===== config.mk =====
export PLATFORM = asap7
export DESIGN_NAME = wb_arbiter2
export DESIGN_NICKNAME = d
export VERILOG_FILES = /design/src/rtl/wb_arbiter2.sv
export SDC_FILE = /design/constraint.sdc
export NUM_CORES = 1
export LEC_CHECK = 0
export ABC_AREA = 1
export BUFFER_PORTS_ARGS = -buffer_cell BUFx2_ASAP7_75t_R
export CAP_MARGIN = 20
export CORE_ASPECT_RATIO = 1.25
export CORE_MARGIN = 1.2
export CORE_UTILIZATION = 34
export CORNER = WC
export DETAILED_ROUTE_END_ITERATION = 10
export PLACE_DENSITY = 0.89
export SYNTH_ARGS = -nofsm -noshare
export SYNTH_HDL_FRONTEND = slang
export SYNTH_SLANG_ARGS = --single-unit

===== constraint.sdc =====
# times in ps, capacitances in fF
create_clock -name clk -period 760 [get_ports clk]
set_clock_uncertainty 20 [all_clocks]
set_input_delay 38 -clock clk [delete_from_list [all_inputs] [get_ports clk]]
set_output_delay 38 -clock clk [all_outputs]
set_load 10 [all_outputs]

===== src/rtl/wb_arbiter2.sv =====
// Two-master to one-slave Wishbone pipelined arbiter (Ibex instruction/data ports).
// Round-robin on contention, grant held until the master releases cyc and all responses return.
module wb_arbiter2 #(
  parameter int MAX_OUTST = 4
) (
  input  logic        clk,
  input  logic        rst,

  input  logic        m0_cyc,
  input  logic        m0_stb,
  input  logic        m0_we,
  input  logic [3:0]  m0_sel,
  input  logic [31:0] m0_adr,
  input  logic [31:0] m0_dat_i,
  output logic [31:0] m0_dat_o,
  output logic        m0_ack,
  output logic        m0_err,
  output logic        m0_stall,

  input  logic        m1_cyc,
  input  logic        m1_stb,
  input  logic        m1_we,
  input  logic [3:0]  m1_sel,
  input  logic [31:0] m1_adr,
  input  logic [31:0] m1_dat_i,
  output logic [31:0] m1_dat_o,
  output logic        m1_ack,
  output logic        m1_err,
  output logic        m1_stall,

  output logic        s_cyc,
  output logic        s_stb,
  output logic        s_we,
  output logic [3:0]  s_sel,
  output logic [31:0] s_adr,
  output logic [31:0] s_dat_o,
  input  logic [31:0] s_dat_i,
  input  logic        s_ack,
  input  logic        s_err,
  input  logic        s_stall
);

  typedef enum logic [1:0] {
    IDLE = 2'd0,
    GNT0 = 2'd1,
    GNT1 = 2'd2
  } state_t;

  localparam logic [3:0] MAX_CNT = 4'(MAX_OUTST);

  state_t     state, state_nxt;
  logic       last_gnt, last_gnt_nxt;
  logic [3:0] outst, outst_nxt;

  logic       gnt0, gnt1, granted;
  logic       full;
  logic       has_outst;
  logic       accept;
  logic       resp;
  logic       mux_cyc, mux_stb;

  assign gnt0      = (state == GNT0);
  assign gnt1      = (state == GNT1);
  assign granted   = gnt0 | gnt1;
  assign full      = (outst == MAX_CNT);
  assign has_outst = (outst != 4'd0);

  // Master 0 drives the shared slave fields whenever master 1 is not granted,
  // which keeps them at master-0 values while idle.
  assign mux_cyc = gnt1 ? m1_cyc   : m0_cyc;
  assign mux_stb = gnt1 ? m1_stb   : m0_stb;
  assign s_we    = gnt1 ? m1_we    : m0_we;
  assign s_sel   = gnt1 ? m1_sel   : m0_sel;
  assign s_adr   = gnt1 ? m1_adr   : m0_adr;
  assign s_dat_o = gnt1 ? m1_dat_i : m0_dat_i;

  assign s_cyc = granted & mux_cyc;
  assign s_stb = granted & mux_stb & ~full;

  assign accept = s_stb & ~s_stall;
  // A response with nothing outstanding is stray: it is neither counted nor forwarded.
  assign resp   = (s_ack | s_err) & has_outst;

  assign m0_ack   = gnt0 & s_ack & has_outst;
  assign m0_err   = gnt0 & s_err & has_outst;
  assign m1_ack   = gnt1 & s_ack & has_outst;
  assign m1_err   = gnt1 & s_err & has_outst;
  assign m0_stall = gnt0 ? (s_stall | full) : 1'b1;
  assign m1_stall = gnt1 ? (s_stall | full) : 1'b1;
  assign m0_dat_o = s_dat_i;
  assign m1_dat_o = s_dat_i;

  always_comb begin
    // NOTE: every combinationally assigned signal gets a default first so no path infers a latch.
    outst_nxt = outst;
    unique case ({accept, resp})
      2'b10:   outst_nxt = outst + 4'd1;
      2'b01:   outst_nxt = outst - 4'd1;
      default: outst_nxt = outst;
    endcase
  end

  always_comb begin
    state_nxt    = state;
    last_gnt_nxt = last_gnt;
    unique case (state)
      IDLE: begin
        if (m0_cyc && m1_cyc) begin
          if (last_gnt) begin
            state_nxt    = GNT0;
            last_gnt_nxt = 1'b0;
          end else begin
            state_nxt    = GNT1;
            last_gnt_nxt = 1'b1;
          end
        end else if (m0_cyc) begin
          state_nxt    = GNT0;
          last_gnt_nxt = 1'b0;
        end else if (m1_cyc) begin
          state_nxt    = GNT1;
          last_gnt_nxt = 1'b1;
        end
      end
      GNT0: if (!m0_cyc && outst_nxt == 4'd0) state_nxt = IDLE;
      GNT1: if (!m1_cyc && outst_nxt == 4'd0) state_nxt = IDLE;
      default: state_nxt = IDLE;
    endcase
  end

  always_ff @(posedge clk or posedge rst) begin
    // NOTE: sequential state uses non-blocking assignments so all registers update together.
    if (rst) begin
      state    <= IDLE;
      last_gnt <= 1'b1;
      outst    <= 4'd0;
    end else begin
      state    <= state_nxt;
      last_gnt <= last_gnt_nxt;
      outst    <= outst_nxt;
    end
  end

endmodule


==> metrics.txt, run 1 <==
total CTS buffers=3; Yosys reg bits=7; number of H-tree levels=1; Worst R2R Path Depth=12; Seq/Total Area, Yosys=under 10%; post-synthesis adder-cell area fraction=less than 1%; vias in the first global route=between 3000 and 4000; setup bufs post-CTS=0; final slew viol count=0; Worst slew margin=approximately 38%; Min Hold Slack=slightly above 8 ps; Root Driver=BUFx2; Yosys cell types=28; Ports=320; largest area contributor in the netlist=AND3x1; DRC Markers=0; Detail Route Antenna Nets=0; die width=about 11 um; main combinational cell family by area after synthesis=simple AND/OR/NAND/NOR gates; max_cap viols=0; Placer Congestion=approximately 0.54; Final Hold Vio Count=0; Max Buffers Root-to-Sink=2; commonest non-fill, non-tap cell in the layout=BUFx2; Reg clk slew, reported paths=between 20 and 25 ps; Clock Sinks=7; critical setup path kind=flop to flop; Synth top area share=between 20% and 30%; critical path startpoint category=flop; CP Max Fanout=5; top routing layer used=M6; Tcrit/Tclk final=82.9%; wire per inst=about 2.1 um; post-synthesis simple-gate area fraction=35.5%; Layout area overhead=44.3%; Avg Cell Area, Syn=roughly 0.094 um^2; RSZ-0062 raised after global routing=no; most frequent cells in the layout=229 x BUFx2, 73 x AND3x1, 70 x AO21x1; outcome=finished, final reports clean; synth warn=1; FFs w/ async S/R, synth=between 90% and 100%; final wirelength=roughly 1100 um; wire length on M3=~470 um; Via Count=about 3400; CP Data Arrival Time=between 600 and 700 ps; Area contributors post-synth=AND3x1 22%, BUFx2 21%, AO21x1 21%; initial core utilization=a little over a third; port bufs=roughly 220; Leak=458 nW; VDD IR max=a little under 3 mV; total gr overflow=0; Antenna diodes=0; DRT iter0 DRCs=77; Post-Route Setup TNS=0 ps; WL M2=around 320 um; largest net degree at the start of global routing=around 70; crit path time final=approximately 630 ps; core area=82.5 um^2; total power=approximately 0.42 mW; worst-margin pin slew=around 200 ps; nature of the critical path endpoint=flop; first-pass GRT wire length=1640 um; area of the multi-input gates=~19 um^2; Detailed Place HPWL=about 970 um; Synth Flop Type=DFFASRHQNx1; CP required=767 ps; drt first pass iters=3; count of final setup violators=0; Compound-Gate Fraction of Synth Area=between 20% and 30%; die height=12.8 um; worst skew pair latency=about 55 ps; area of the mapped netlist=29.4 um^2; Die ar.=137 um^2; nets=about 640; Site Rows=37; M4 WL post-DR=205 um; post_cts resized=0; Hold WC Path Type=primary input to async pin; sequential cell area=around 2.7 um^2; xor/xnor cell area share of the yosys netlist=0%; CTS tree=done; share of cells above drive strength 1=a little over half; Fmax achieved=~1.6 GHz; Total GRT Usage=9.23%; Pwr per Cell Area=~10000 nW/um^2; Fillers=442; Syn Inst Count=approximately 310; Via density=around 6.4
[final timing paths]
check,startpoint,endpoint,slack (ps)
worst max-delay path,state[0]$_DFFE_PP0P_,state[1]$_DFFE_PP0P_,130
worst min-delay path,rst,state[0]$_DFFE_PP0P_,8
worst max register to register,state[0]$_DFFE_PP0P_,state[1]$_DFFE_PP0P_,130
worst min register to register,last_gnt$_DFFE_PP1P_,last_gnt$_DFFE_PP1P_,64
max in group asynchronous,rst,last_gnt$_DFFE_PP1P_,653
min in group clk,m0_cyc,last_gnt$_DFFE_PP1P_,19
[where the power goes]
group | internal (mW) | switching (mW)
clock network | 0.00411 | 0.00312
logic | 0.116 | 0.277
registers | 0.0155 | 0.00797
total | 0.136 | 0.288
[synthesized netlist by cell type (all sizes together) (2+ instances only)]
| master | number |
|---|---|
| NAND2 | 13 |
| OAI21 | 11 |
| OR3 | 2 |
| AO21 | 70 |
| DFFASRHQN | 7 |
| NOR2 | 11 |
| NAND3 | 5 |
| AND3 | 74 |
| INV | 17 |
| AND2 | 2 |
| BUF | 87 |
| AOI21 | 7 |
[worst max-delay path, stage by stage, from the launching register on]
cell and delay, ps:
DFFASRHQNx1 128, INVx3 35, NAND3x1 32, NAND2x2 38
INVx2 16, OAI21x1 52, FAx1 121, AOI21x1 37
NOR2x2 27, NOR2x2 19, AOI21x1 26, OAI21x1 26
NAND2x2 24
[metrics by stage]
step | area (um^2) | util, % | setup slack [ps] | cells
detailed placement | 42.0 | 50.9 | 129 | 532
global route | 42.4 | 51.4 | 105 | 537
finish | 42.4 | 51.4 | 130 | 537
floorplan | 29.7 | - | 177 | 318
global placement | 42.0 | 50.9 | 149 | 532
CTS | 42.4 | 51.4 | 130 | 537
[cells by family after synthesis]
logic type	after synthesis
AO/OA/AOI/OAI	92
adder cells (fa/ha/maj)	1
buffers and inverters	104
flip-flops	7
other	1
AND/OR/NAND/NOR	107
[layer usage]
layer,up-vias,global-route usage [%]
M1,1298,-
M6,0,0.705
M2,1585,17.1
M3,348,17.9
M7,-,0
M5,36,4.63
M4,156,5.39
[repair_timing]
action / CTS / global route
hold endpoints to repair: 7 / 0
hold buffers: 1 / 0
endpoints found under the setup margin: 0 / 0
[registers in the layout, summed over array words and instances, names as in the netlist]
signal / cells
last_gnt: 1
outst: 4
state: 2
[cell type report]
| cell class | count | area share [%] |
|---|---|---|
| timing repair buffer | 228 | 39.5 |
| clock buffer | 4 | 0.688 |
| tap | 74 | 5.09 |
| tie | 7 | 0.722 |
| sequential | 7 | 6.26 |
| multi-input combinational | 200 | 45.7 |
| inverter | 17 | 2.10 |
(Power assumes the default switching activity.)
==> run 2, diff against run 1 <==
Clock period 760 ps to 660 ps, I/O delays scaled along.
==> metrics.txt, run 2 (synthesis gave the netlist of run 1 again) <==
sequential fraction of design power=5.3% (was 5.5%); Max Buffers Root-to-Sink=2 (unchanged); DRT iter0 DRCs=55 (was 77); CP required=667 ps (was 767 ps); CP Max Fanout=5 (unchanged); non-filler cells, final=539 (was 537); Via Count=3487 (was 3423); total gr overflow=0 (unchanged); Final Cell Area=42.5 um^2 (was 42.4 um^2); Pwr per Cell Area=11500 nW/um^2 (was 10000 nW/um^2); count of final setup violators=0 (unchanged); crit path time final=627 ps (was 630 ps); Placer Congestion=0.535 (was 0.540); number of H-tree levels=1 (unchanged); Die ar.=137 um^2 (unchanged); RSZ-0062 raised after global routing=no (unchanged); Worst slew margin=7.96% (was 37.9%); Total GRT Usage=9.18% (was 9.23%); dpl ws=30.0 ps (was 129 ps); Fmax achieved=1.60 GHz (was 1.59 GHz); Int Pwr=0.157 mW (was 0.136 mW); clock network fraction of total power=1.7% (about the same); NetSw=0.332 mW (was 0.288 mW); Final Hold Vio Count=0 (unchanged); CP peak stage delay=127 ps (was 128 ps); Leak=459 nW (was 458 nW); critical setup path kind=flop to flop (unchanged); Detail Route Antenna Nets=0 (unchanged); most frequent cells in the layout=232 x BUFx2, 73 x AND3x1, 70 x AO21x1 (was 229 x BUFx2, 73 x AND3x1, 70 x AO21x1); Net Sw Frac=67.8% (was 67.9%); VDD IR max=3.06 mV (was 2.92 mV); Tcrit/Tclk final=95.0% (was 82.9%); drt first pass iters=4 (was 3); commonest non-fill, non-tap cell in the layout=BUFx2 (unchanged); DRC Markers=0 (unchanged); worst-path cell chain=INVx3 -> NAND3x1 -> NAND2x2 -> INVx2 -> OAI21x1 -> FAx1 -> AOI21x1 -> NOR2x2 -> NOR2x2 -> AOI21x1 -> OAI21x1 -> NAND2x2 (unchanged); final core utilization=51.5% (was 51.4%); CP delay by family, top=compound AO/OA/AOI/OAI gates (unchanged); CTS tree=done (unchanged); nature of the critical path endpoint=flop (unchanged); worst skew pair latency=55 ps (about the same); largest net degree at the start of global routing=72 (unchanged); Post-Route Setup TNS=0 ps (unchanged); total power=0.490 mW (was 0.424 mW); share of cells above drive strength 1=54.6% (was 54.4%); die width=10.7 um (unchanged); Biggest register=outst (unchanged); port bufs=223 (unchanged); Site Rows=37 (unchanged); first-pass GRT wire length=1640 um (about the same); outcome=finished, final reports clean (unchanged); Hold WC Path Type=primary input to flop (was primary input to async pin); Detailed Place HPWL=974 um (was 969 um); max_cap viols=0 (unchanged); CP Data Arrival Time=634 ps (was 637 ps); setup bufs post-CTS=0 (unchanged); final slew viol count=0 (unchanged); Antenna diodes=0 (unchanged); final worst setup slack=33.1 ps (was 130 ps); core area=82.5 um^2 (unchanged); cell area after placement=42.1 um^2 (was 42.0 um^2); CP Buf/Inv Count=2 (unchanged); Combinational Power Share=93.0% (was 92.8%); Layout area overhead=44.6% (was 44.3%); area of the multi-input gates=19.4 um^2 (unchanged); max FFs per register=4 (unchanged); Min Hold Slack=13.8 ps (was 8.08 ps); critical path startpoint category=flop (unchanged); final wirelength=1110 um (unchanged); Root Driver=BUFx2 (unchanged); worst-margin pin slew=295 ps (was 199 ps); sequential cell area=2.65 um^2 (unchanged); Fillers=459 (was 442); Clock Sinks=7 (unchanged); vias in the first global route=3380 (was 3396); nets=646 (was 644); die height=12.8 um (unchanged); initial core utilization=35.6% (unchanged); Crit-path slowest cell=DFFASRHQNx1 (unchanged); Via density=6.47 (was 6.37); Ports=320 (unchanged); wire per inst=2.06 um (was 2.07 um); top flop regs=outst: 4 flops, state: 2 flops, last_gnt: 1 flops (unchanged); cell count after placement=533 (was 532); total CTS buffers=3 (unchanged); Reg clk slew, reported paths=22 ps (was 23 ps)
[run 2: cell count changes in the layout (fill, tap and decap cells not counted), sizes merged]
cell / before / now
BUF: 232 / 234
[run 2: cell type report]
| cell class | instances | area share, % |
|---|---|---|
| tie | 7 | 0.720 |
| tap | 74 | 5.08 |
| inverter | 17 | 2.09 |
| clock buffer | 4 | 0.686 |
| timing repair buffer | 230 | 39.6 |
| multi-input combinational | 200 | 45.5 |
| sequential | 7 | 6.24 |
[run 2: power groups by stage]
stage	combinational, mW	clock [mW]	sequential [mW]
after floorplan	0.402	0	0.0259
after global placement	0.453	0	0.0259
after detailed placement	0.457	0	0.0262
after CTS	0.457	0.00847	0.0259
after global routing	0.470	0.00912	0.0265
final	0.456	0.00838	0.0259
[run 2: tightest hold or removal path, delay by kind of cell]
family | cells | cell delay [ps]
compound gates | 2 | 55
buf+inv | 1 | 23
[run 2: layer usage]
layer  track usage (%)  part of all wire [%]  routed length (um)  up-vias
M1                   -                     -                   -     1302
M2                16.7                    29                 318     1646
M3                17.4                    41                 461      335
M4                5.72                    19                 208      168
M5                5.02                    11                 118       36
M6               0.705                  0.54                   6        0
M7                   0                     0                   0        -
[run 2: worst paths after layout]
path / end / cells after the start / slack (ps) / start
min in group asynchronous: outst[3]$_DFF_PP0_ / 4 / 28 / rst
worst max-delay path: state[1]$_DFFE_PP0P_ / 12 / 33 / state[0]$_DFFE_PP0P_
max in group asynchronous: last_gnt$_DFFE_PP1P_ / 4 / 532 / rst
worst min register to register: last_gnt$_DFFE_PP1P_ / 1 / 63 / last_gnt$_DFFE_PP1P_
worst max register to register: state[1]$_DFFE_PP0P_ / 12 / 33 / state[0]$_DFFE_PP0P_
worst min-delay path: last_gnt$_DFFE_PP1P_ / 3 / 14 / m0_cyc
[run 2: timing repair]
action | in CTS | in global routing
hold endpoints to repair | 7 | 3
hold buffers | 1 | 1
gates resized for setup | 0 | 0
==> run 3, diff against run 2 <==
--- a/config.mk
+++ b/config.mk
@@ -15,3 +15,3 @@
 export DETAILED_ROUTE_END_ITERATION = 10
-export PLACE_DENSITY = 0.89
+export PLACE_DENSITY_LB_ADDON = 0.2
 export SYNTH_ARGS = -nofsm -noshare
==> constraint.sdc (replaced) <==
# times in ps, capacitances in fF
create_clock -name clk -period 650 [get_ports clk]
set_clock_uncertainty 20 [all_clocks]
set_input_delay 130 -clock clk [delete_from_list [all_inputs] [get_ports clk]]
set_output_delay 130 -clock clk [all_outputs]
set_load 10 [all_outputs]
==> metrics.txt, run 3 (synthesis gave the netlist of run 1 again) <==
Final Hold Vio Count=0 (unchanged); r2r setup slk=85 ps (was 33 ps); top flop regs=outst: 4 flops, state: 2 flops, last_gnt: 1 flops (unchanged); outcome=finished, final reports clean (unchanged); largest net degree at the start of global routing=72 (unchanged); cell area after placement=42.5 um^2 (was 42.1 um^2); Fillers=490 (was 459); critical setup path kind=flop to output port (was flop to flop); Site Rows=37 (unchanged); Critical Path Sink=s_dat_o[31] (was state[1]$_DFFE_PP0P_); initial core utilization=35.6% (unchanged); core area=82.5 um^2 (unchanged); CP required=500 ps (was 667 ps); worst skew pair latency=56 ps (was 55 ps); Worst slew margin=29.2% (was 7.96%); Pwr per Cell Area=11700 nW/um^2 (was 11500 nW/um^2); count of final setup violators=0 (unchanged); CP Max Fanout=22 (was 5); nets=650 (was 646); worst-path cell chain=INVx3 -> NOR2x1 -> INVx2 -> BUFx5 -> AO21x1 -> BUFx2 (was INVx3 -> NAND3x1 -> NAND2x2 -> INVx2 -> OAI21x1 -> FAx1 -> AOI21x1 -> NOR2x2 -> NOR2x2 -> AOI21x1 -> OAI21x1 -> NAND2x2); max FFs per register=4 (unchanged); Leak=468 nW (was 459 nW); # hold bufs at CTS=0 (was 1); Combinational Power Share=93.0% (about the same); Ports=320 (unchanged); nature of the critical path endpoint=output port (was flop); Hold WC Path Type=flop to flop (was primary input to flop); Via density=6.47 (about the same); Root Driver=BUFx2 (unchanged); Int Pwr=0.163 mW (was 0.157 mW); WL M2=386 um (was 318 um); DRC Markers=0 (unchanged); drt first pass iters=3 (was 4); CP peak stage delay=115 ps (was 127 ps); Post-Route Setup TNS=0 ps (unchanged); Biggest register=outst (unchanged); final slew viol count=0 (unchanged); most frequent cells in the layout=233 x BUFx2, 73 x AND3x1, 70 x AO21x1 (was 232 x BUFx2, 73 x AND3x1, 70 x AO21x1); Via Count=3515 (was 3487); final wirelength=1200 um (was 1110 um); Fmax achieved=1.62 GHz; M3 usage in global routing=16.0% (was 17.4%); Worst R2R Path Depth=11 (was 12); global routing M2 resource utilization=20.1% (was 16.7%); Placer Congestion=0.541 (was 0.535); total CTS buffers=3 (unchanged); crit path time final=between 600 and 700 ps; port bufs=223 (unchanged); worst-margin pin slew=227 ps (was 295 ps); VDD IR max=3.23 mV (was 3.06 mV); RSZ-0062 raised after global routing=no (unchanged); gr busiest metal=M2 (was M3); clock network fraction of total power=1.8% (was 1.7%); CP delay by family, top=buffers and inverters (was compound AO/OA/AOI/OAI gates); Min Hold Slack=65.0 ps (was 13.8 ps); Total GRT Usage=9.76% (was 9.18%); Crit-path slowest cell=DFFASRHQNx1 (unchanged); wire length on M3=443 um (was 461 um); Max Buffers Root-to-Sink=2 (unchanged); CP Data Arrival Time=465 ps (was 634 ps); CTS tree=done (unchanged); Final Cell Area=43.0 um^2 (was 42.5 um^2); cell count after placement=538 (was 533); CP Buf/Inv Count=4 (was 2); commonest non-fill, non-tap cell in the layout=BUFx2 (unchanged); max_cap viols=0 (unchanged); Clock Sinks=7 (unchanged); M4 Usage GRT=5.57% (was 5.72%); Critical path origin=state[0]$_DFFE_PP0P_ (unchanged); Reg clk slew, reported paths=26 ps (was 22 ps); non-filler cells, final=543 (was 539); first-pass GRT wire length=1710 um (was 1640 um); Detailed Place HPWL=1020 um (was 974 um); reg2reg start=outst[0]$_DFF_PP0_ (was state[0]$_DFFE_PP0P_); Detail Route Antenna Nets=0 (unchanged); hold path start=last_gnt$_DFFE_PP1P_ (was m0_cyc); Layout area overhead=46.2% (was 44.6%); share of cells above drive strength 1=55.0% (was 54.6%); number of H-tree levels=1 (unchanged); die width=10.7 um (unchanged); M4 WL post-DR=208 um (unchanged); NetSw=0.338 mW (was 0.332 mW); wire per inst=2.20 um (was 2.06 um); sequential fraction of design power=5.2% (was 5.3%); WP depth=6 (was 12); Antenna diodes=0 (unchanged); critical path startpoint category=flop (unchanged); die height=12.8 um (unchanged); total gr overflow=0 (unchanged); Worst R2R End=state[1]$_DFFE_PP0P_ (unchanged); Net Sw Frac=67.4% (was 67.8%); DRT iter0 DRCs=128 (was 55); vias in the first global route=3238 (was 3380); Tcrit/Tclk final=between 90% and 100%; Die ar.=137 um^2 (unchanged)
-- run 3: area by class of cell --
class	count	area [um^2]	area share (%)
Tie cell	7	0.306	0.713
Inverter	17	0.889	2.07
Tap cell	74	2.16	5.02
Timing Repair Buffer	234	17.3	40.3
Clock buffer	4	0.292	0.679
Sequential cell	7	2.65	6.18
Multi-Input combinational cell	200	19.4	45.1
-- run 3: power groups by stage --
stage	Clock [mW]	Combinational [mW]	Sequential, mW
global placement	0	0.466	0.0269
finish	0.00891	0.467	0.0262
detailed placement	0	0.467	0.0269
global route	0.00945	0.482	0.0268
floorplan	0	0.408	0.0263
CTS	0.00874	0.468	0.0267
-- run 3: metrics by stage --
stage               power [mW]  setup slack, ps  util, %
finish                   0.502             34.6     52.1
global route             0.518             13.1     52.1
CTS                      0.503             12.1     51.8
detailed placement       0.494             64.8     51.5
global placement         0.493             74.2     51.5
floorplan                0.434             67.5        -
-- run 3: worst min path at each step --
stage | endpoint | slack [ps] | depth (start not counted)
finish | last_gnt$_DFFE_PP1P_ | 65 | 1
global route | last_gnt$_DFFE_PP1P_ | 66 | 1
CTS | last_gnt$_DFFE_PP1P_ | 64 | 1
detailed placement | last_gnt$_DFFE_PP1P_ | 63 | 1
global placement | last_gnt$_DFFE_PP1P_ | 63 | 1
floorplan | last_gnt$_DFFE_PP1P_ | 60 | 1
-- run 3: what timing repair did --
action                     4_1_cts  5_1_grt
setup endpoints to repair        0       15
setup buffers                    0        1
resized for setup                0        1
-- run 3: routing by layer --
metal,part of all wire [%],vias up
M1,-,1310
M2,32,1680
M3,37,293
M4,17,189
M5,12,43
M6,0.75,0
M7,0,-
